### src/rtl/sccb_pkg.sv
// Shared types and constants for the SCCB power-up register sequencer.
package sccb_pkg;

   typedef enum logic [2:0] {
      ST_IDLE,
      ST_FETCH,
      ST_ISSUE,
      ST_WAIT,
      ST_DELAY,
      ST_NEXT,
      ST_DONE,
      ST_ERROR
   } sccb_state_e;

   localparam logic [15:0] SCCB_END        = 16'hFFFF;
   localparam logic [7:0]  SCCB_DELAY_ADDR = 8'hFF;
   localparam logic [7:0]  OV7670_WR_ID    = 8'h42;

   // Default OV7670 bring-up table; entry 0 sits in the low halfword.
   localparam logic [255:0] OV7670_DEFAULT_TBL = {
      16'hFFFF, 16'h523D, 16'h5100, 16'h50B3,
      16'h4FB3, 16'h1418, 16'h3A04, 16'h0400,
      16'h8C00, 16'h40D0, 16'h3E19, 16'h0C04,
      16'h1101, 16'h1214, 16'hFF0A, 16'h1280
   };

endpackage

### src/rtl/sccb_cfg_rom.sv
// Registered-read {addr, data} table for the SCCB sequencer; entry i is INIT[16*i +: 16].
module sccb_cfg_rom #(
   parameter int unsigned               NUM_ENTRIES = 16,
   parameter int unsigned               AW          = 4,
   parameter logic [NUM_ENTRIES*16-1:0] INIT        = '0
) (
   input  logic          i_clk,
   input  logic [AW-1:0] i_addr,
   output logic [15:0]   o_data
);

   logic [15:0] r_data;

   always_ff @(posedge i_clk) begin
      r_data <= INIT[16*i_addr +: 16];
   end

   assign o_data = r_data;

endmodule

### src/rtl/sccb_init_seq.sv
// Walks a register table and issues SCCB writes with delays and NACK handling.
// Optional NACK retries are enabled by defining SCCB_SEQ_RETRY_EN.
module sccb_init_seq
   import sccb_pkg::*;
#(
   parameter logic [7:0]                DEV_ID      = OV7670_WR_ID,
   parameter int unsigned               NUM_ENTRIES = 16,
   parameter int unsigned               DELAY_UNIT  = 10000,
   parameter int unsigned               MAX_RETRY   = 3,
   parameter logic [NUM_ENTRIES*16-1:0] ROM_INIT    = OV7670_DEFAULT_TBL
) (
   input  logic       SYSCLK,
   input  logic       DEVRST_N,
   input  logic       start,
   output logic       tx_req,
   output logic [7:0] tx_id,
   output logic [7:0] tx_addr,
   output logic [7:0] tx_data,
   input  logic       tx_ack,
   input  logic       tx_nack,
   output logic       busy,
   output logic       done,
   output logic       err
);

   localparam int unsigned AW      = (NUM_ENTRIES > 1) ? $clog2(NUM_ENTRIES) : 1;
   localparam int unsigned DW      = $clog2(255 * DELAY_UNIT + 1);
   // DELAY leaves early by the NEXT + two FETCH cycles so data*DELAY_UNIT spans DELAY entry to the next request.
   localparam int unsigned DLY_OVH = 3;

   sccb_state_e   r_state, w_state_nxt;
   logic [AW-1:0] r_idx, w_idx_nxt;
   logic          r_fetch_ph, w_fetch_ph_nxt;
   logic [DW-1:0] r_dly, w_dly_nxt;
   logic [7:0]    r_tx_id, w_tx_id_nxt;
   logic [7:0]    r_tx_addr, w_tx_addr_nxt;
   logic [7:0]    r_tx_data, w_tx_data_nxt;
   logic [15:0]   w_rom_q;
`ifdef SCCB_SEQ_RETRY_EN
   localparam int unsigned RW = (MAX_RETRY > 0) ? $clog2(MAX_RETRY + 1) : 1;
   logic [RW-1:0] r_retry, w_retry_nxt;
`endif

   sccb_cfg_rom #(
      .NUM_ENTRIES (NUM_ENTRIES),
      .AW          (AW),
      .INIT        (ROM_INIT)
   ) u_rom (
      .i_clk  (SYSCLK),
      .i_addr (r_idx),
      .o_data (w_rom_q)
   );

   always_ff @(posedge SYSCLK or negedge DEVRST_N) begin
      if (!DEVRST_N) begin
         r_state    <= ST_IDLE;
         r_idx      <= '0;
         r_fetch_ph <= 1'b0;
         r_dly      <= '0;
         r_tx_id    <= '0;
         r_tx_addr  <= '0;
         r_tx_data  <= '0;
`ifdef SCCB_SEQ_RETRY_EN
         r_retry    <= '0;
`endif
      end else begin
         r_state    <= w_state_nxt;
         r_idx      <= w_idx_nxt;
         r_fetch_ph <= w_fetch_ph_nxt;
         r_dly      <= w_dly_nxt;
         r_tx_id    <= w_tx_id_nxt;
         r_tx_addr  <= w_tx_addr_nxt;
         r_tx_data  <= w_tx_data_nxt;
`ifdef SCCB_SEQ_RETRY_EN
         r_retry    <= w_retry_nxt;
`endif
      end
   end

   always_comb begin
      w_state_nxt    = r_state;
      w_idx_nxt      = r_idx;
      w_fetch_ph_nxt = 1'b0;
      w_dly_nxt      = r_dly;
      w_tx_id_nxt    = r_tx_id;
      w_tx_addr_nxt  = r_tx_addr;
      w_tx_data_nxt  = r_tx_data;
`ifdef SCCB_SEQ_RETRY_EN
      w_retry_nxt    = r_retry;
`endif
      case (r_state)
         ST_IDLE, ST_DONE, ST_ERROR: begin
            if (start) begin
               w_state_nxt = ST_FETCH;
               w_idx_nxt   = '0;
`ifdef SCCB_SEQ_RETRY_EN
               w_retry_nxt = '0;
`endif
            end
         end
         ST_FETCH: begin
            // First cycle issues the ROM read, second cycle decodes its output.
            if (!r_fetch_ph) begin
               w_fetch_ph_nxt = 1'b1;
            end else if (w_rom_q == SCCB_END) begin
               w_state_nxt = ST_DONE;
            end else if (w_rom_q[15:8] == SCCB_DELAY_ADDR) begin
               w_state_nxt = ST_DELAY;
               w_dly_nxt   = DW'(w_rom_q[7:0]) * DW'(DELAY_UNIT);
            end else begin
               w_state_nxt   = ST_ISSUE;
               w_tx_id_nxt   = DEV_ID;
               w_tx_addr_nxt = w_rom_q[15:8];
               w_tx_data_nxt = w_rom_q[7:0];
            end
         end
         ST_ISSUE, ST_WAIT: begin
            if (tx_nack) begin
`ifdef SCCB_SEQ_RETRY_EN
               if (r_retry == RW'(MAX_RETRY)) begin
                  w_state_nxt = ST_ERROR;
               end else begin
                  w_retry_nxt = r_retry + RW'(1);
                  w_state_nxt = ST_FETCH;
               end
`else
               w_state_nxt = ST_ERROR;
`endif
            end else if (tx_ack) begin
               w_state_nxt = ST_NEXT;
            end else begin
               w_state_nxt = ST_WAIT;
            end
         end
         ST_DELAY: begin
            if (r_dly <= DW'(DLY_OVH + 1)) w_state_nxt = ST_NEXT;
            else                           w_dly_nxt   = r_dly - DW'(1);
         end
         ST_NEXT: begin
`ifdef SCCB_SEQ_RETRY_EN
            w_retry_nxt = '0;
`endif
            if (r_idx == AW'(NUM_ENTRIES - 1)) begin
               w_state_nxt = ST_DONE;
            end else begin
               w_idx_nxt   = r_idx + AW'(1);
               w_state_nxt = ST_FETCH;
            end
         end
         default: w_state_nxt = ST_IDLE;
      endcase
   end

   assign tx_req  = (r_state == ST_ISSUE) || (r_state == ST_WAIT);
   assign busy    = (r_state == ST_FETCH) || (r_state == ST_ISSUE) || (r_state == ST_WAIT) ||
                    (r_state == ST_DELAY) || (r_state == ST_NEXT);
   assign done    = (r_state == ST_DONE);
   assign err     = (r_state == ST_ERROR);
   assign tx_id   = r_tx_id;
   assign tx_addr = r_tx_addr;
   assign tx_data = r_tx_data;

endmodule

### config.mk
export PLATFORM = asap7
export DESIGN_NAME = sccb_init_seq
export DESIGN_NICKNAME = d
export VERILOG_FILES = /design/src/rtl/sccb_pkg.sv /design/src/rtl/sccb_cfg_rom.sv /design/src/rtl/sccb_init_seq.sv
export SDC_FILE = /design/constraint.sdc
export NUM_CORES = 1
export LEC_CHECK = 0
export ABC_AREA = 1
export BUFFER_PORTS_ARGS = -buffer_cell BUFx4_ASAP7_75t_R
export CELL_PAD_IN_SITES_DETAIL_PLACEMENT = 0
export CELL_PAD_IN_SITES_GLOBAL_PLACEMENT = 1
export CORE_AREA = 2.5 2.5 15.3 15.5
export CORNER = BC
export CTS_BUF_LIST = BUFx4_ASAP7_75t_R BUFx8_ASAP7_75t_R
export CTS_CLUSTER_DIAMETER = 5
export CTS_CLUSTER_SIZE = 40
export DETAILED_ROUTE_END_ITERATION = 16
export DIE_AREA = 0 0 17.8 18
export PLACE_DENSITY_LB_ADDON = 0.12
export SYNTH_ARGS = -nofsm -noshare
export SYNTH_HDL_FRONTEND = slang
export SYNTH_HIERARCHICAL = 1
export SYNTH_MINIMUM_KEEP_SIZE = 0
export SYNTH_SLANG_ARGS = --single-unit
### constraint.sdc
# times in ps, capacitances in fF
create_clock -name SYSCLK -period 430 [get_ports SYSCLK]
set_input_delay 86 -clock SYSCLK [delete_from_list [all_inputs] [get_ports SYSCLK]]
set_output_delay 86 -clock SYSCLK [all_outputs]
set_load 5 [all_outputs]
### asap7_excerpts/config.mk
# Excerpt of asap7/config.mk
# The design's config.mk overrides what is set with ?=.
export DONT_USE_CELLS          = *x1p*_ASAP7* *xp*_ASAP7*
export DONT_USE_CELLS          += SDF* ICG*
export IO_PLACER_H             ?= M4
export IO_PLACER_V             ?= M5
export MIN_ROUTING_LAYER       ?= M2
export MIN_CLK_ROUTING_LAYER   ?= M4
export MAX_ROUTING_LAYER       ?= M7
### asap7_excerpts/tech.lef
# Excerpt of asap7/lef/asap7_tech_1x_201209.lef
LAYER M2
  TYPE ROUTING ;
  DIRECTION HORIZONTAL ;
  WIDTH 0.018 ;
  PITCH 0.045 0.036 ;
END M2
LAYER M3
  TYPE ROUTING ;
  DIRECTION VERTICAL ;
  PITCH 0.036 ;
  WIDTH 0.018 ;
END M3
LAYER M4
  TYPE ROUTING ;
  DIRECTION HORIZONTAL ;
  PITCH 0.048 ;
  WIDTH 0.024 ;
END M4
LAYER M5
  TYPE ROUTING ;
  DIRECTION VERTICAL ;
  PITCH 0.048 ;
  WIDTH 0.024 ;
END M5
LAYER M6
  TYPE ROUTING ;
  DIRECTION HORIZONTAL ;
  PITCH 0.064 ;
  WIDTH 0.032 ;
END M6
LAYER M7
  TYPE ROUTING ;
  DIRECTION VERTICAL ;
  PITCH 0.064 ;
  WIDTH 0.032 ;
  TYPE ROUTING ;
  DIRECTION VERTICAL ;
END M7
# Excerpt of asap7/lef/asap7sc7p5t_28_R_1x_220121a.lef
SITE asap7sc7p5t
  CLASS CORE ;
  SIZE 0.054 BY 0.270 ;
END asap7sc7p5t
### asap7_excerpts/setRC.tcl
# Excerpt of asap7/setRC.tcl
# kohm/um and fF/um, for estimates until the routed wires are extracted.
set_layer_rc -layer M2 -resistance 4.62311E-02 -capacitance 1.84542E-01
set_layer_rc -layer M3 -resistance 3.63251E-02 -capacitance 1.53955E-01
set_layer_rc -layer M4 -resistance 2.03083E-02 -capacitance 1.89434E-01
set_layer_rc -layer M5 -resistance 1.93005E-02 -capacitance 1.71593E-01
set_layer_rc -layer M6 -resistance 1.18619E-02 -capacitance 1.76146E-01
set_layer_rc -layer M7 -resistance 1.25311E-02 -capacitance 1.47030E-01
set_wire_rc -signal -resistance 3.23151E-02 -capacitance 1.73323E-01
set_wire_rc -clock -resistance 5.13971E-02 -capacitance 1.44549E-01
### asap7_excerpts/cells.lib
/* Excerpt of the cell library that the flow read, with its values unchanged. It holds, for a
   selection of cell families, the type with the most instances after synthesis of the first run. It
   also covers part of the worst setup path after layout of the first run. Some of that path's arcs
   have their delay table, in full. Where several tables fit an arc's edges, the slowest sets its
   delay; tables that set no delay on this path are left out. Further tables are examples, with
   their first few index points only. All files have the units and conditions of the first. Other
   cells, attributes and tables are omitted. */
/* asap7/lib/NLDM/asap7sc7p5t_INVBUF_RVT_FF_nldm_220122.lib.gz */
library (asap7sc7p5t_INVBUF_RVT_FF_nldm_211120) {
  delay_model : table_lookup;
  capacitive_load_unit (1,ff);
  leakage_power_unit : "1pW";
  time_unit : "1ps";
  voltage_unit : "1V";
  input_threshold_pct_fall : 50;
  input_threshold_pct_rise : 50;
  nom_temperature : 0;
  nom_voltage : 0.77;
  output_threshold_pct_fall : 50;
  output_threshold_pct_rise : 50;
  slew_lower_threshold_pct_fall : 10;
  slew_lower_threshold_pct_rise : 10;
  slew_upper_threshold_pct_fall : 90;
  slew_upper_threshold_pct_rise : 90;
  operating_conditions (PVT_0P77V_0C) {
    process : 1;
    temperature : 0;
    voltage : 0.77;
  }
  lu_table_template (delay_template_7x7_x1) {
    variable_1 : input_net_transition;
    variable_2 : total_output_net_capacitance;
  }
  cell (INVx1_ASAP7_75t_R) {
    area : 0.04374;
    leakage_power () {
      value : 32.6162;
    }
    pin (Y) {
      direction : output;
      function : "!A";
      timing () {
        related_pin : "A";
        timing_sense : negative_unate;
        timing_type : combinational;
        cell_fall (delay_template_7x7_x1) {
          index_1 ("5, 10, 20, 40, 80, 160, 320");
          index_2 ("0.72, 1.44, 2.88, 5.76, 11.52, 23.04, 46.08");
          values ( \
            "4.69356, 6.37879, 9.72935, 16.3992, 29.7051, 56.2699, 109.458", \
            "5.91043, 7.93671, 11.3697, 17.9746, 31.2557, 57.8164, 110.967", \
            "7.4414, 10.1602, 14.3589, 21.2492, 34.4354, 61.0358, 114.182", \
            "9.35102, 13.0167, 18.6943, 27.2499, 40.9069, 67.4718, 120.526", \
            "11.6061, 16.525, 24.021, 35.6269, 53.035, 80.1167, 133.667", \
            "14.0438, 20.6049, 30.6629, 45.8437, 69.4384, 104.651, 159.314", \
            "15.9662, 24.7547, 38.2493, 58.9832, 90.5531, 137.12, 207.424" \
          );
        }
      }
    }
    pin (A) {
      direction : input;
      capacitance : 0.683716;
      rise_capacitance : 0.683678;
      fall_capacitance : 0.683716;
    }
  }
}
/* asap7/lib/NLDM/asap7sc7p5t_OA_RVT_FF_nldm_211120.lib.gz */
library (asap7sc7p5t_OA_RVT_FF_nldm_211120) {
  lu_table_template (delay_template_7x7_x1) {
    variable_1 : input_net_transition;
    variable_2 : total_output_net_capacitance;
  }
  cell (OA21x2_ASAP7_75t_R) {
    area : 0.10206;
    pin (Y) {
      direction : output;
      function : "(A1 * B) + (A2 * B)";
      timing () {
        related_pin : "A2";
        timing_sense : positive_unate;
        timing_type : combinational;
        cell_fall (delay_template_7x7_x1) {
          index_1 ("5, 10, 20, 40, 80, 160, 320");
          index_2 ("1.44, 2.88, 5.76, 11.52, 23.04, 46.08, 92.16");
          values ( \
            "16.8908, 19.3758, 23.4994, 30.7403, 44.3639, 71.1847, 124.669", \
            "18.2879, 20.7219, 24.8418, 32.0861, 45.7278, 72.5619, 126.048", \
            "21.2878, 23.7336, 27.8441, 35.063, 48.6815, 75.5031, 128.989", \
            "25.9783, 28.526, 32.736, 40.0696, 53.6931, 80.4713, 133.941", \
            "32.7493, 35.4234, 39.6951, 47.078, 60.8561, 87.7316, 141.215", \
            "42.1868, 45.1017, 49.6483, 57.189, 70.8879, 97.8209, 151.503", \
            "55.9443, 59.1944, 64.178, 72.1613, 86.1501, 112.922, 166.247" \
          );
        }
      }
    }
    pin (A1) {
      direction : input;
      capacitance : 0.618357;
      rise_capacitance : 0.61012;
      fall_capacitance : 0.618357;
    }
    pin (A2) {
      direction : input;
      capacitance : 0.64849;
      rise_capacitance : 0.64849;
      fall_capacitance : 0.648421;
    }
    pin (B) {
      direction : input;
      capacitance : 0.636321;
      rise_capacitance : 0.636321;
      fall_capacitance : 0.629252;
    }
  }
}
/* asap7/lib/NLDM/asap7sc7p5t_SIMPLE_RVT_FF_nldm_211120.lib.gz */
library (asap7sc7p5t_SIMPLE_RVT_FF_nldm_250407) {
  lu_table_template (delay_template_7x7) {
    variable_1 : input_net_transition;
    variable_2 : total_output_net_capacitance;
  }
  power_lut_template (power_template_7x7) {
    variable_1 : input_transition_time;
    variable_2 : total_output_net_capacitance;
  }
  cell (FAx1_ASAP7_75t_R) {
    area : 0.20412;
    pin (CON) {
      direction : output;
      function : "(!A * !B) + (!A * !CI) + (!B * !CI)";
    }
    pin (SN) {
      direction : output;
      function : "(A * B * !CI) + (A * !B * CI) + (!A * B * CI) + (!A * !B * !CI)";
      timing () {
        related_pin : "CON";
        timing_sense : negative_unate;
        timing_type : combinational_fall;
        when : "(A * B * !CI)";
        cell_fall (delay_template_7x7) {
          index_1 ("5, 10, 20, 40, 80, 160, 320");
          index_2 ("0.72, 1.44, 2.88, 5.76, 11.52, 23.04, 46.08");
          values ( \
            "7.15194, 9.48993, 14.0492, 23.0792, 41.0455, 76.9459, 148.735", \
            "8.70379, 11.0591, 15.6481, 24.691, 42.6825, 78.641, 150.401", \
            "10.9948, 13.9784, 18.8342, 27.9217, 45.9407, 81.909, 153.672", \
            "13.8285, 17.8343, 24.2401, 34.3816, 52.4539, 88.3954, 160.232", \
            "17.2182, 22.5335, 31.1232, 44.5893, 65.3944, 101.455, 173.248", \
            "21.0474, 28.0809, 39.5553, 57.6479, 85.2604, 127.301, 199.539", \
            "24.6668, 33.987, 49.1395, 73.3389, 110.231, 166.331, 251.124" \
          );
        }
      }
    }
    pin (A) {
      direction : input;
      capacitance : 2.04328;
      rise_capacitance : 2.04328;
      fall_capacitance : 2.0414;
    }
    pin (B) {
      direction : input;
      capacitance : 2.24198;
      rise_capacitance : 2.23871;
      fall_capacitance : 2.24198;
    }
    pin (CI) {
      direction : input;
      capacitance : 1.65129;
      rise_capacitance : 1.64904;
      fall_capacitance : 1.65129;
    }
  }
  cell (NAND2x1_ASAP7_75t_R) {
    area : 0.08748;
    cell_leakage_power : 73.0228;
    leakage_power () {
      value : 73.0228;
    }
    pin (Y) {
      direction : output;
      function : "(!A) + (!B)";
      internal_power () {
        related_pin : "B";
        rise_power (power_template_7x7) {
          index_1 ("5, 10, 20");
          index_2 ("0.72, 1.44");
          values ( \
            "0.258992, 0.283162", \
            "0.236216, 0.257186", \
            "0.228164, 0.240709" \
          );
        }
      }
    }
    pin (A) {
      direction : input;
      capacitance : 1.07898;
      rise_capacitance : 1.07898;
      fall_capacitance : 1.04531;
    }
    pin (B) {
      direction : input;
      capacitance : 1.08055;
      rise_capacitance : 1.07894;
      fall_capacitance : 1.08055;
    }
  }
  cell (NOR2x1_ASAP7_75t_R) {
    area : 0.08748;
    cell_leakage_power : 45.8729;
    leakage_power () {
      value : 45.8729;
    }
    pin (Y) {
      direction : output;
      function : "(!A * !B)";
      internal_power () {
        related_pin : "B";
        rise_power (power_template_7x7) {
          index_1 ("5, 10, 20");
          index_2 ("0.72, 1.44, 2.88");
          values ( \
            "0.582777, 0.596245, 0.607077", \
            "0.567803, 0.578972, 0.593691", \
            "0.565157, 0.570824, 0.580211" \
          );
        }
      }
    }
    pin (A) {
      direction : input;
      capacitance : 1.08944;
      rise_capacitance : 1.05275;
      fall_capacitance : 1.08944;
    }
    pin (B) {
      direction : input;
      capacitance : 1.10419;
      rise_capacitance : 1.10419;
      fall_capacitance : 1.10223;
    }
  }
}
After elaboration in Yosys (flattened, before gate mapping)
Cells that the tools add are included.
{ "word_totals": {"reg_bits": 63, "input_bits": 5, "output_inout_bits": 28, "wordCells": 65} }
{ "op_classes": {"n_mux": 19, "n_shift": 1, "magnitude_cmp": 1, "bitwise": 2, "n_mul": 1, "add_sub_neg": 2, "eq_ne": 17, "reduce_logical": 14} }
{ "op_table": {"columns": ["cell", "count"], "rows": [
  ["256-bit by 9-bit variable part select with 16-bit output (first input constant)", 1],
  ["22-bit 2-to-1 mux", 4],
  ["22-bit one-hot mux with 2 select lines", 1],
  ["3-bit 2-to-1 mux", 8],
  ["22-bit by 3-bit <= comparator with 1-bit output (second input constant)", 1],
  ["22-bit by 1-bit subtractor with 22-bit output (second input constant)", 1],
  ["8-bit by 10-bit multiplier with 18-bit output (second input constant)", 1],
  ["16-bit equality test (second input constant)", 1],
  ["3-bit one-hot mux with 5 select lines", 1],
  ["2-bit != test (second input constant)", 7],
  ["3-bit equality test (second input constant)", 4],
  ["8-bit equality test (second input constant)", 1],
  ["4-bit 2-to-1 mux", 2],
  ["4-bit one-hot mux with 2 select lines", 1],
  ["3-bit by 2-bit equality test with 1-bit output (second input constant)", 2],
  ["3-bit AND reduction", 2],
  ["1-bit logical OR", 5],
  ["5-bit AND reduction", 1],
  ["4-bit by 1-bit adder with 4-bit output (second input constant)", 1],
  ["4-bit equality test (second input constant)", 1],
  ["4-bit AND reduction", 1],
  ["2-bit nonzero test", 2],
  ["3-bit by 1-bit equality test with 1-bit output (second input constant)", 1],
  ["3-bit logical NOT", 1],
  ["4 further kinds", 6]
]} }

Depth between registers and ports, before layout
Gate-level depths: netlist of the first run.
{ "depth": {"ltp_word": 5, "depth_mapped": 18, "mapped_depth_nobuf": 16} }

Modules after synthesis
Netlist of the first run, hierarchy kept.
{ "by_module_without_submodules": {"columns": ["module", "n_inst", "cells_each", "seq_area_each_um2", "area_per_inst_um2"], "rows": [
  ["sccb_init_seq", 1, 564, 17.817, 67.389],
  ["sccb_cfg_rom", 1, 98, 4.666, 12.962]
]} }

Worst setup path after synthesis of the first run
Ideal clock, no wire load.
{ "synth_timing": {"path_type": "register to register", "start": "register u_rom.r_data[5] (netlist: u_rom/o_data[5])", "end": "register r_dly[18]", "t_arrival_ps": 335.3, "setup_ps": 15.0, "period_less_slack_ps": 350.3, "t_required_ps": 415.0, "slack_ps": 79.7, "path_stages_with_launch": 19, "n_path_buf": 2, "path_cell_list": "DFFHQNx1 > INVx1 > BUFx6f > INVx3 > BUFx6f > NOR2x2 > AOI21x1 > NAND2x1 > AOI21x1 > NOR2x1 > FAx1 > XOR2x2 > INVx1 > OA21x2 > OAI21x1 > INVx1 > AOI21x1 > OAI21x1 > AOI21x1"} }
{ "synth_between": {"elab_chain_cells": 5, "word_cells_on_any_way": 8, "cone_classes": "mul (1); eq/ne (2); mux (4); reduce/logical (1)"} }
{ "synth_rtl": {"columns": ["item", "line_no", "text"], "rows": [
  ["start: declaration", "sccb_cfg_rom.sv:12", "logic [15:0] r_data;"],
  ["start signal: assignment", "sccb_cfg_rom.sv:15", "r_data <= INIT[16*i_addr +: 16];"],
  ["8-bit by 10-bit multiplier with 18-bit output", "sccb_init_seq.sv:109", "w_dly_nxt = DW'(w_rom_q[7:0]) * DW'(DELAY_UNIT);"],
  ["22-bit 2-to-1 mux", "sccb_init_seq.sv:107", "end else if (w_rom_q[15:8] == SCCB_DELAY_ADDR) begin"],
  ["22-bit 2-to-1 mux", "sccb_init_seq.sv:105", "end else if (w_rom_q == SCCB_END) begin"],
  ["22-bit 2-to-1 mux", "sccb_init_seq.sv:103", "if (!r_fetch_ph) begin"],
  ["22-bit one-hot mux with 2 select lines", "sccb_init_seq.sv:91", "case (r_state)"],
  ["end signal: assignment", "sccb_init_seq.sv:70", "r_dly <= w_dly_nxt;"],
  ["end: declaration", "sccb_init_seq.sv:34", "logic [DW-1:0] r_dly, w_dly_nxt;"]
]} }
Parallel ways exist; a longest one is shown, timed or not. The select of a mux whose other input is x is not followed.
A chain may end at the register's enable or synchronous reset.

Final worst setup path of the first run
Ends and elaborated chain as after synthesis.

Use of the excerpt's cells after synthesis of the first run
{ "synth_cell_usage": {"columns": ["lib_cell", "count", "area_um2"], "rows": [
  ["INVx1", 103, 4.505],
  ["NOR2x1", 68, 5.949],
  ["NAND2x1", 65, 5.686],
  ["OA21x2", 31, 3.164],
  ["FAx1", 6, 1.225],
  ["other types (40)", 389, 59.822],
  ["total", 662, 80.350]
]} }

Worst setup path after layout of the first run, arc by arc
Loads are pin plus wire capacitance. Wire resistance can move a delay away from a plain table lookup.
{ "layout_launch": {"path_type": "register to register", "launch_clock_arrival_ps": 46.3} }
{ "layout_path_arcs": {"columns": ["lib_cell", "arc", "edges", "input_wire_delay_ps", "input_transition_ps", "fanout", "load_fF", "arc_delay_ps"], "rows": [
  ["DFFHQNx1", "CLK->QN", "rise->rise", 0.0, 16.5, 1, 0.72, 37.0],
  ["INVx1", "A->Y", "rise->fall", 0.0, 12.3, 9, 9.78, 26.7],
  ["INVx3", "A->Y", "fall->rise", 2.0, 54.1, 11, 13.47, 28.9],
  ["NOR2x2", "B->Y", "rise->fall", 2.4, 40.9, 1, 1.47, 11.4],
  ["AOI21x1", "B->Y", "fall->rise", 0.1, 21.1, 3, 3.68, 20.2],
  ["NAND2x1", "B->Y", "rise->fall", 0.2, 30.0, 2, 1.96, 12.7],
  ["AOI21x1", "A1->Y", "fall->rise", 0.1, 16.9, 4, 5.34, 21.7],
  ["NOR2x1", "A->Y", "rise->fall", 0.3, 38.3, 1, 1.74, 17.5],
  ["FAx1", "CI->CON", "fall->rise", 0.2, 19.5, 4, 4.85, 39.6],
  ["FAx1", "CON->SN", "rise->fall", 0.0, 71.7, 2, 2.40, 26.9],
  ["XOR2x2", "B->Y", "fall->rise", 0.1, 51.0, 4, 4.02, 38.8],
  ["INVx1", "A->Y", "rise->fall", 0.3, 17.6, 2, 1.99, 11.1],
  ["OA21x2", "A2->Y", "fall->fall", 0.1, 14.3, 4, 4.91, 24.8],
  ["OAI21x1", "A1->Y", "fall->rise", 0.2, 17.4, 2, 1.91, 14.4],
  ["INVx1", "A->Y", "rise->fall", 0.2, 19.5, 1, 1.29, 9.4],
  ["AOI21x1", "A1->Y", "fall->rise", 0.1, 11.4, 1, 1.28, 9.8],
  ["OAI21x1", "A1->Y", "rise->fall", 0.1, 13.6, 1, 1.16, 8.0],
  ["AOI21x1", "A2->Y", "fall->rise", 0.1, 20.6, 1, 0.67, 10.5]
]} }
{ "layout_path_end": {"t_arrival_ps": 422.1, "t_required_ps": 464.3, "slack_ps": 42.2} }

==> results of run 1 <==
[placed cells by master, fill, tap and decap left out, types with 18 or more instances in the layout]
cell / instances
AOI21x1: 38
TIEHIx1: 47
OA21x2: 31
DFFASRHQNx1: 47
XOR2x2: 26
AND2x2: 28
AO21x1: 42
INVx1: 103
NOR2x1: 68
BUFx4: 35
AND3x1: 18
NAND2x1: 65
OAI21x1: 62
[worst paths after layout]
check                                                 from  cells past startpoint  slack (ps)                     end
worst max-delay path            u_rom/o_data[5]$_SDFF_PN0_                     16          42   r_dly[18]$_DFFE_PN0P_
worst min-delay path                  tx_id[1]$_DFFE_PN0P_                      1          38    tx_id[1]$_DFFE_PN0P_
worst max register to register  u_rom/o_data[5]$_SDFF_PN0_                     16          42   r_dly[18]$_DFFE_PN0P_
worst min register to register        tx_id[1]$_DFFE_PN0P_                      1          38    tx_id[1]$_DFFE_PN0P_
max in group asynchronous                         DEVRST_N                      1         354  tx_addr[3]$_DFFE_PN0P_
min in group asynchronous                         DEVRST_N                      1          49   r_dly[15]$_DFFE_PN0P_
[power groups by stage]
stage / registers, mW / clock network [mW] / logic, mW
2_1_floorplan: 0.407 / 0 / 1.32
3_3_place_gp: 0.417 / 0 / 1.44
3_5_place_dp: 0.417 / 0 / 1.45
4_1_cts: 0.411 / 0.156 / 1.45
5_1_grt: 0.416 / 0.163 / 1.51
6_report: 0.411 / 0.154 / 1.44
[flip-flops by register name (all words and copies together), names as in the netlist]
name          count
r_state           3
u_rom/o_data     16
tx_data           8
r_dly            22
tx_addr           8
r_idx             4
r_fetch_ph        1
tx_id             1
[per-layer routing]
layer	up-vias	share of wire	track usage
M1	2146	-	-
M2	2944	0.41	0.133
M3	179	0.50	0.119
M4	28	0.071	0.0192
M5	0	0.016	0.0134
M6	0	0	0
M7	-	0	0
[through the flow]
step / instance area (µm²) / setup slack [ps] / hold WS [ps] / total power [mW] / std cells
floorplan: 82.6 / 79.7 / 36.0 / 1.72 / 713
global placement: 84.9 / 53.0 / 37.6 / 1.85 / 806
detailed placement: 84.9 / 44.6 / 37.5 / 1.86 / 806
CTS: 86.6 / 42.5 / 38.3 / 2.02 / 822
global route: 86.6 / 25.0 / 40.1 / 2.09 / 822
finish: 86.6 / 42.2 / 38.5 / 2.01 / 822
[logic make-up after synthesis]
kind of cell,count (synthesis),share of synthesized area
fa+ha+maj,8,0.0185
xor+xnor,37,0.0751
flops,63,0.280
simple gates,220,0.262
buf+inv,146,0.110
compound gates,186,0.253
other cells,2,0.00109
[final cells by class]
cell class                      instances  area share
Sequential cell                        63       0.260
Inverter                              115      0.0621
Tie cell                               53      0.0268
Tap cell                               94      0.0317
Clock buffer                            9      0.0106
Clock inverter                          7     0.00893
Timing Repair Buffer                   30      0.0347
Multi-Input combinational cell        451       0.566
[critical path, cell delays in order (launching register included)]
cell	delay, ps
DFFHQNx1	37
INVx1	27
INVx3	29
NOR2x2	11
AOI21x1	20
NAND2x1	13
AOI21x1	22
NOR2x1	17
FAx1	66
XOR2x2	39
INVx1	11
OA21x2	25
OAI21x1	14
INVx1	9
AOI21x1	10
OAI21x1	8
AOI21x1	10
==> flow_summary.ini, run 1 <==
[global_routing]
first_global_vias = 4946
grt_max_degree = 48
grt_pass1_wl_um = 2500
grt_usage = 0.0590
grt_overflow = 0

[floorplan]
initial_utilization = 0.497
num_io_pins = 33
design.core.area_um2 = 162
die_area_um2 = 320
num_rows = 47
die_x_um = 17.8
dieHeight_um = 18

[run_status]
outcome = complete, no violations

[setup_path]
critPathMaxFanout = 11
start_kind = flip-flop
critPathArrivalTime_ps = 422
required_ps = 464
critPathCaptureType = flip-flop
crit_type = flip-flop to flip-flop

[flow_run]
maxCapViolations = 0

[clocking]
cts_resized = 0
tritoncts = built
cts_made_buffers = 9
cts_buffer_depth = 2
cts_hold_buf = 0
clock-root-buffer = BUFx4
htree_levels = 3
cts_setup_buffers = 0
clkTransAtPathRegs_ps = 19
clk_latency_ps = 48
clock_sinks = 63

[synth]
synth.most_common_cell = INVx1
yosysTopAreaCellShare = 0.222
yosys_warnings = 33
ys_ff_latch = 63
ys.flop_type = DFFASRHQNx1
synth_common_cells = 103 x INVx1, 68 x NOR2x1, 65 x NAND2x1
synthCells = 662
ys_seq_area_frac = 0.280
synth_largest_area_cell = DFFASRHQNx1
synth.area.top_cells = DFFASRHQNx1 22%, OAI21x1 9.0%, NOR2x1 7.4%
synthArstFlopShare = 0.746
synth.cell_area_um2 = 80.4
avgSynthCellArea_um2 = 0.121
synth_cell_type_count = 45

[timing]
max_freq_ghz = 2.58
tightest_slew_ps = 167
hold_viol = 0
finalMaxSlewViolations = 0
finalSetupTns_ps = 0
skew_ps = 3.26
rsz0062_at_grt = no
period_share = 0.902
min_period_ps = 388
relSlewSlack = 0.480
setup_viol = 0

[pwr]
power_frac_clock = 0.077
power_frac_comb = 0.719
p_leak_nw = 50.7
p_sw_mw = 1.01
ir_worst_vdd_uv = 5320
power.internal_uw = 997
swShare = 0.503
power.share.sequential = 0.205
p_per_area_nw_per_um2 = 23200

[detailed_routing]
wl_um = 1530
m2Wirelength_um = 625
via_per_inst = 6.44
drtIter0Drc = 66
drc_errors = 0
route.m3.wl_um = 770
ant_nets = 0
drtPass1Iterations = 3
wl_m4_um = 108
routedWlPerCell_um = 1.86
vias = 5297

[finish]
drive_above_1_share = 0.239
antenna_cells = 0
nets = 734
seqCellArea_um2 = 22.5
multi_input_area_um2 = 49.0
utilization = 0.535
nFillCells = 881
layout-area-overhead-vs-synth_pct = 7.75

[placement]
dp_hpwl_um = 1210
io_buffer_count = 26
gp_congestion = 0.567

[worst_hold_path]
hold_class = flip-flop to flip-flop
Power figures use the tool's default switching activity.
==> run 2, diff against run 1 <==
Settings changed: CORE_AREA 2.5 2.5 15.3 15.5 to 2.5 2.5 15 15.2, DIE_AREA 0 0 17.8 18 to 0 0 17.5 17.7, REMOVE_ABC_BUFFERS from default to 1, SYNTH_HIERARCHICAL 1 to default, SYNTH_MINIMUM_KEEP_SIZE 0 to default.
==> flow_summary.ini, run 2 <==
[finish]
largest_reg_flops = 22
nFillCells = 830
layout-area-overhead-vs-synth_pct = 8.07
final_cell_mix = 94 x INVx1, 91 x NOR2x1, 69 x AO21x1
antenna_cells = 0
drive_above_1_share = 0.233
utilization = 0.533
final_common_cell = INVx1
nets = 697
fin_area_um2 = 82.2
top_register = r_dly

[setup_path]
reg2reg_slack_ps = 56
critPathMaxFanout = 10
start_kind = flip-flop
critPathCaptureType = flip-flop
crit_type = flip-flop to flip-flop
reg2reg_depth = 13
timing.rr.end = r_dly[18]$_DFFE_PN0P_
setup.worst_path.end = r_dly[18]$_DFFE_PN0P_
startpoint = u_rom.o_data[6]$_DFF_P_
worstReg2RegStart = u_rom.o_data[6]$_DFF_P_
critPathArrivalTime_ps = 409
required_ps = 465

[floorplan]
num_io_pins = 33
design.core.area_um2 = 154
die_area_um2 = 310
num_rows = 46
dieHeight_um = 17.7
initial_utilization = 0.493
die_x_um = 17.5

[timing]
period_share = 0.870
finalMaxSlewViolations = 0
setup_viol = 0
max_freq_ghz = 2.67
hold_viol = 0
rsz0062_at_grt = no
tightest_slew_ps = 109
hold_ws_ps = 38.4
min_period_ps = 374
relSlewSlack = 0.658
skew_ps = 3.25
finalSetupTns_ps = 0

[run_status]
outcome = complete, no violations

[clocking]
clk_latency_ps = 47
cts_hold_buf = 0
cts_buffer_depth = 2
clock-root-buffer = BUFx4
tritoncts = built
cts_setup_buffers = 0
cts_resized = 0
htree_levels = 3
clock_sinks = 63
clkTransAtPathRegs_ps = 17
cts_made_buffers = 9

[synth]
ys_ff_latch = 63
synth.cell_area_um2 = 76.1
ys.flop_type = DFFASRHQNx1
synth.most_common_cell = INVx1
ys_seq_area_frac = 0.295
synthArstFlopShare = 0.746
synth_cell_type_count = 42
synthCells = 625
yosys_warnings = 1
avgSynthCellArea_um2 = 0.122
yosysTopAreaCellShare = 0.234
synth_largest_area_cell = DFFASRHQNx1
synth_common_cells = 94 x INVx1, 91 x NOR2x1, 69 x AO21x1
synth.area.top_cells = DFFASRHQNx1 23%, NOR2x1 10%, AO21x1 7.9%

[detailed_routing]
m2Wirelength_um = 554
drtIter0Drc = 110
wl_m4_um = 88
vias = 5017
routedWlPerCell_um = 1.84
ant_nets = 0
top_layer_used = M5
via_per_inst = 6.42
wl_um = 1440
route.m3.wl_um = 765
drtPass1Iterations = 3
drc_errors = 0

[pwr]
p_per_area_nw_per_um2 = 23400
ir_worst_vdd_uv = 3890
p_leak_nw = 48.8

[flow_run]
maxCapViolations = 0

[worst_hold_path]
hold_path_depth = 1
hold_class = flip-flop to flip-flop

[global_routing]
grt_usage = 0.0579
first_global_vias = 4841
grt_max_degree = 48
grt_overflow = 0
grt_pass1_wl_um = 2370

[placement]
placed_cell_area_um2 = 80.7
dp_hpwl_um = 1130
io_buffer_count = 26
gp_congestion = 0.544
run 2: changes by cell type after synthesis, sizes merged, moves of 5 or more:
cell	before	now
OAI21	62	36
AO21	42	69
AOI21	38	24
INV	115	100
OA21	31	22
NAND2	73	34
XNOR2	5	10
NOR2	76	96
run 2: critical path, stage by stage (launching register included):
cell	delay, ps
DFFHQNx1	67
XOR2x1	33
AOI21x1	19
XOR2x2	30
XOR2x2	26
FAx1	59
XOR2x2	39
INVx1	9
OA21x2	25
OAI21x1	14
INVx1	9
AOI21x1	10
OAI21x1	8
AOI21x1	11
run 2: worst min-delay path by stage:
stage,startpoint,endpoint
detailed placement,tx_id[1]$_DFFE_PN0P_,tx_id[1]$_DFFE_PN0P_
finish,tx_id[1]$_DFFE_PN0P_,tx_id[1]$_DFFE_PN0P_
CTS,tx_id[1]$_DFFE_PN0P_,tx_id[1]$_DFFE_PN0P_
floorplan,tx_id[1]$_DFFE_PN0P_,tx_id[1]$_DFFE_PN0P_
global route,tx_id[1]$_DFFE_PN0P_,tx_id[1]$_DFFE_PN0P_
global placement,tx_id[1]$_DFFE_PN0P_,tx_id[1]$_DFFE_PN0P_
run 2: power breakdown:
group	leakage, nW	switching [mW]	internal (mW)
registers	7.65	0.118	0.336
logic	40.0	0.710	0.601
clock network	1.17	0.0843	0.0751
total	48.8	0.912	1.01
run 2: kinds of logic (layout without fill, tap and decap cells):
family / count (synthesis) / count (layout) / synth area share
AO/OA/AOI/OAI: 168 / 168 / 0.233
XOR/XNOR: 45 / 45 / 0.0962
adder cells (fa/ha/maj): 9 / 9 / 0.0222
buffers and inverters: 132 / 146 / 0.104
flip-flops: 63 / 63 / 0.295
other: 2 / 53 / 0.00115
AND/OR/NAND/NOR: 206 / 206 / 0.248
run 2: area by class of cell:
cell class,instances,area [µm²],area share
timing repair buffer,30,3.00,0.0365
tie,53,2.32,0.0282
sequential,63,22.5,0.273
clock buffer,12,1.30,0.0158
clock inverter,4,0.277,0.00337
inverter,100,4.56,0.0555
tap,92,2.68,0.0326
multi-input combinational,428,45.6,0.555
run 2: through the flow:
step | power [mW] | instances | setup WS, ps
CTS | 1.94 | 782 | 55.2
finish | 1.92 | 782 | 56.0
detailed placement | 1.78 | 766 | 56.9
global route | 2.01 | 782 | 40.8
floorplan | 1.61 | 644 | 61.0
global placement | 1.77 | 766 | 63.7
run 2: routing by layer:
layer / up-vias / GRT usage
M3: 170 / 0.124
M5: 0 / 0.0155
M6: 0 / 0
M1: 2029 / -
M2: 2782 / 0.123
M7: - / 0
M4: 36 / 0.0164
==> run 3, diff against run 2 <==
Settings changed: CORE_AREA 2.5 2.5 15 15.2 to 1.2 1.2 13.7 13.9, DIE_AREA 0 0 17.5 17.7 to 0 0 14.9 15.1.
==> flow_summary.ini, run 3 (synthesis gave the netlist of run 2 again) <==
[run_status]
outcome = complete, no violations

[setup_path]
cpMaxStageDelayCell = DFFHQNx1
critPathMaxFanout = 8
cp_top_family = XOR/XNOR gates
critPathCaptureType = flip-flop
crit_buf_inv = 3
path_cells = INVx3 -> NOR2x1 -> AOI21x1 -> XOR2x2 -> XOR2x2 -> FAx1 -> XOR2x2 -> INVx1 -> OA21x2 -> OAI21x1 -> INVx1 -> AOI21x1 -> OAI21x1 -> AOI21x1
start_kind = flip-flop
critPathArrivalTime_ps = 410
crit_type = flip-flop to flip-flop
crit_path_max_incr_delay_ps = 62
required_ps = 463

[detailed_routing]
drc_errors = 0
wl_m4_um = 86
ant_nets = 0
drtPass1Iterations = 4
vias = 5023
m2Wirelength_um = 542
via_per_inst = 6.42
wl_um = 1360
drtIter0Drc = 107
routedWlPerCell_um = 1.74
route.m3.wl_um = 701

[clocking]
cts_buffer_depth = 2
clkTransAtPathRegs_ps = 18
clock_sinks = 63
htree_levels = 3
cts_setup_buffers = 0
cts_resized = 0
clk_latency_ps = 47
cts_hold_buf = 0
tritoncts = built
clock-root-buffer = BUFx4
cts_made_buffers = 9

[finish]
drive_above_1_share = 0.234
final_cell_mix = 94 x INVx1, 91 x NOR2x1, 69 x AO21x1
top_register = r_dly
final_common_cell = INVx1
nFillCells = 855
antenna_cells = 0
nets = 698
finalNonFillerCells = 783
fin_area_um2 = 82.4
largest_reg_flops = 22
layout-area-overhead-vs-synth_pct = 8.28

[global_routing]
grt_usage = 0.0774
first_global_vias = 4861
grt_pass1_wl_um = 2300
grt_max_degree = 48
grt_overflow = 0

[placement]
io_buffer_count = 26
dp_hpwl_um = 1060
place_inst = 767
gp_congestion = 0.546
placed_cell_area_um2 = 80.7

[floorplan]
initial_utilization = 0.493
num_rows = 46
die_area_um2 = 225
dieHeight_um = 15.1
num_io_pins = 33
die_x_um = 14.9
design.core.area_um2 = 154

[worst_hold_path]
hold_class = flip-flop to flip-flop

[timing]
setup_viol = 0
tightest_slew_ps = 111
skew_ps = 3.27
max_freq_ghz = 2.65
finalSetupTns_ps = 0
finalMaxSlewViolations = 0
rsz0062_at_grt = no
hold_viol = 0
relSlewSlack = 0.653
min_period_ps = 377
period_share = 0.877

[pwr]
ir_worst_vdd_uv = 3880
p_leak_nw = 49.0
finalPower_mw = 1.93
p_per_area_nw_per_um2 = 23400

[flow_run]
maxCapViolations = 0
## run 3: final timing paths
check / start / endpoint / slack (ps) / cells after the start
max reg2reg: u_rom.o_data[7]$_DFF_P_ / r_dly[18]$_DFFE_PN0P_ / 53 / 14
max in group asynchronous: DEVRST_N / r_idx[2]$_DFFE_PN0P_ / 346 / 1
min: tx_id[1]$_DFFE_PN0P_ / tx_id[1]$_DFFE_PN0P_ / 38 / 1
max: u_rom.o_data[7]$_DFF_P_ / r_dly[18]$_DFFE_PN0P_ / 53 / 14
min in group asynchronous: DEVRST_N / r_dly[17]$_DFFE_PN0P_ / 50 / 1
min reg2reg: tx_id[1]$_DFFE_PN0P_ / tx_id[1]$_DFFE_PN0P_ / 38 / 1
## run 3: final cells by class
type,count,area [µm²],share of cell area
multi-input cells,428,45.6,0.554
tie cells,53,2.32,0.0281
well taps,92,2.68,0.0326
flip-flops and latches,63,22.5,0.273
inverters,100,4.56,0.0554
repair buffers,31,3.09,0.0375
clock inverters,5,0.379,0.00460
clock buffers,11,1.27,0.0154
## run 3: layer usage
metal | part of all wire | GRT usage | vias to the layer above
M7 | 0 | 0 | -
M6 | 0 | 0 | 0
M5 | 0.024 | 0.0223 | 0
M4 | 0.063 | 0.0162 | 39
M3 | 0.51 | 0.163 | 193
M2 | 0.40 | 0.173 | 2762
M1 | - | - | 2029
## run 3: power breakdown
| group | total [mW] | internal [mW] | leakage [nW] | switching, mW |
|---|---|---|---|---|
| Sequential | 0.449 | 0.336 | 7.65 | 0.114 |
| Clock | 0.164 | 0.0765 | 1.25 | 0.0873 |
| Combinational | 1.32 | 0.603 | 40.1 | 0.712 |
## run 3: stage by stage
stage               hold WS [ps]   util  setup WS (ps)
floorplan                   35.9      -           61.0
global placement            37.2  0.523           64.1
detailed placement          37.7  0.523           56.2
CTS                         37.9  0.534           52.1
global route                38.8  0.534           36.3
finish                      38.0  0.534           52.7
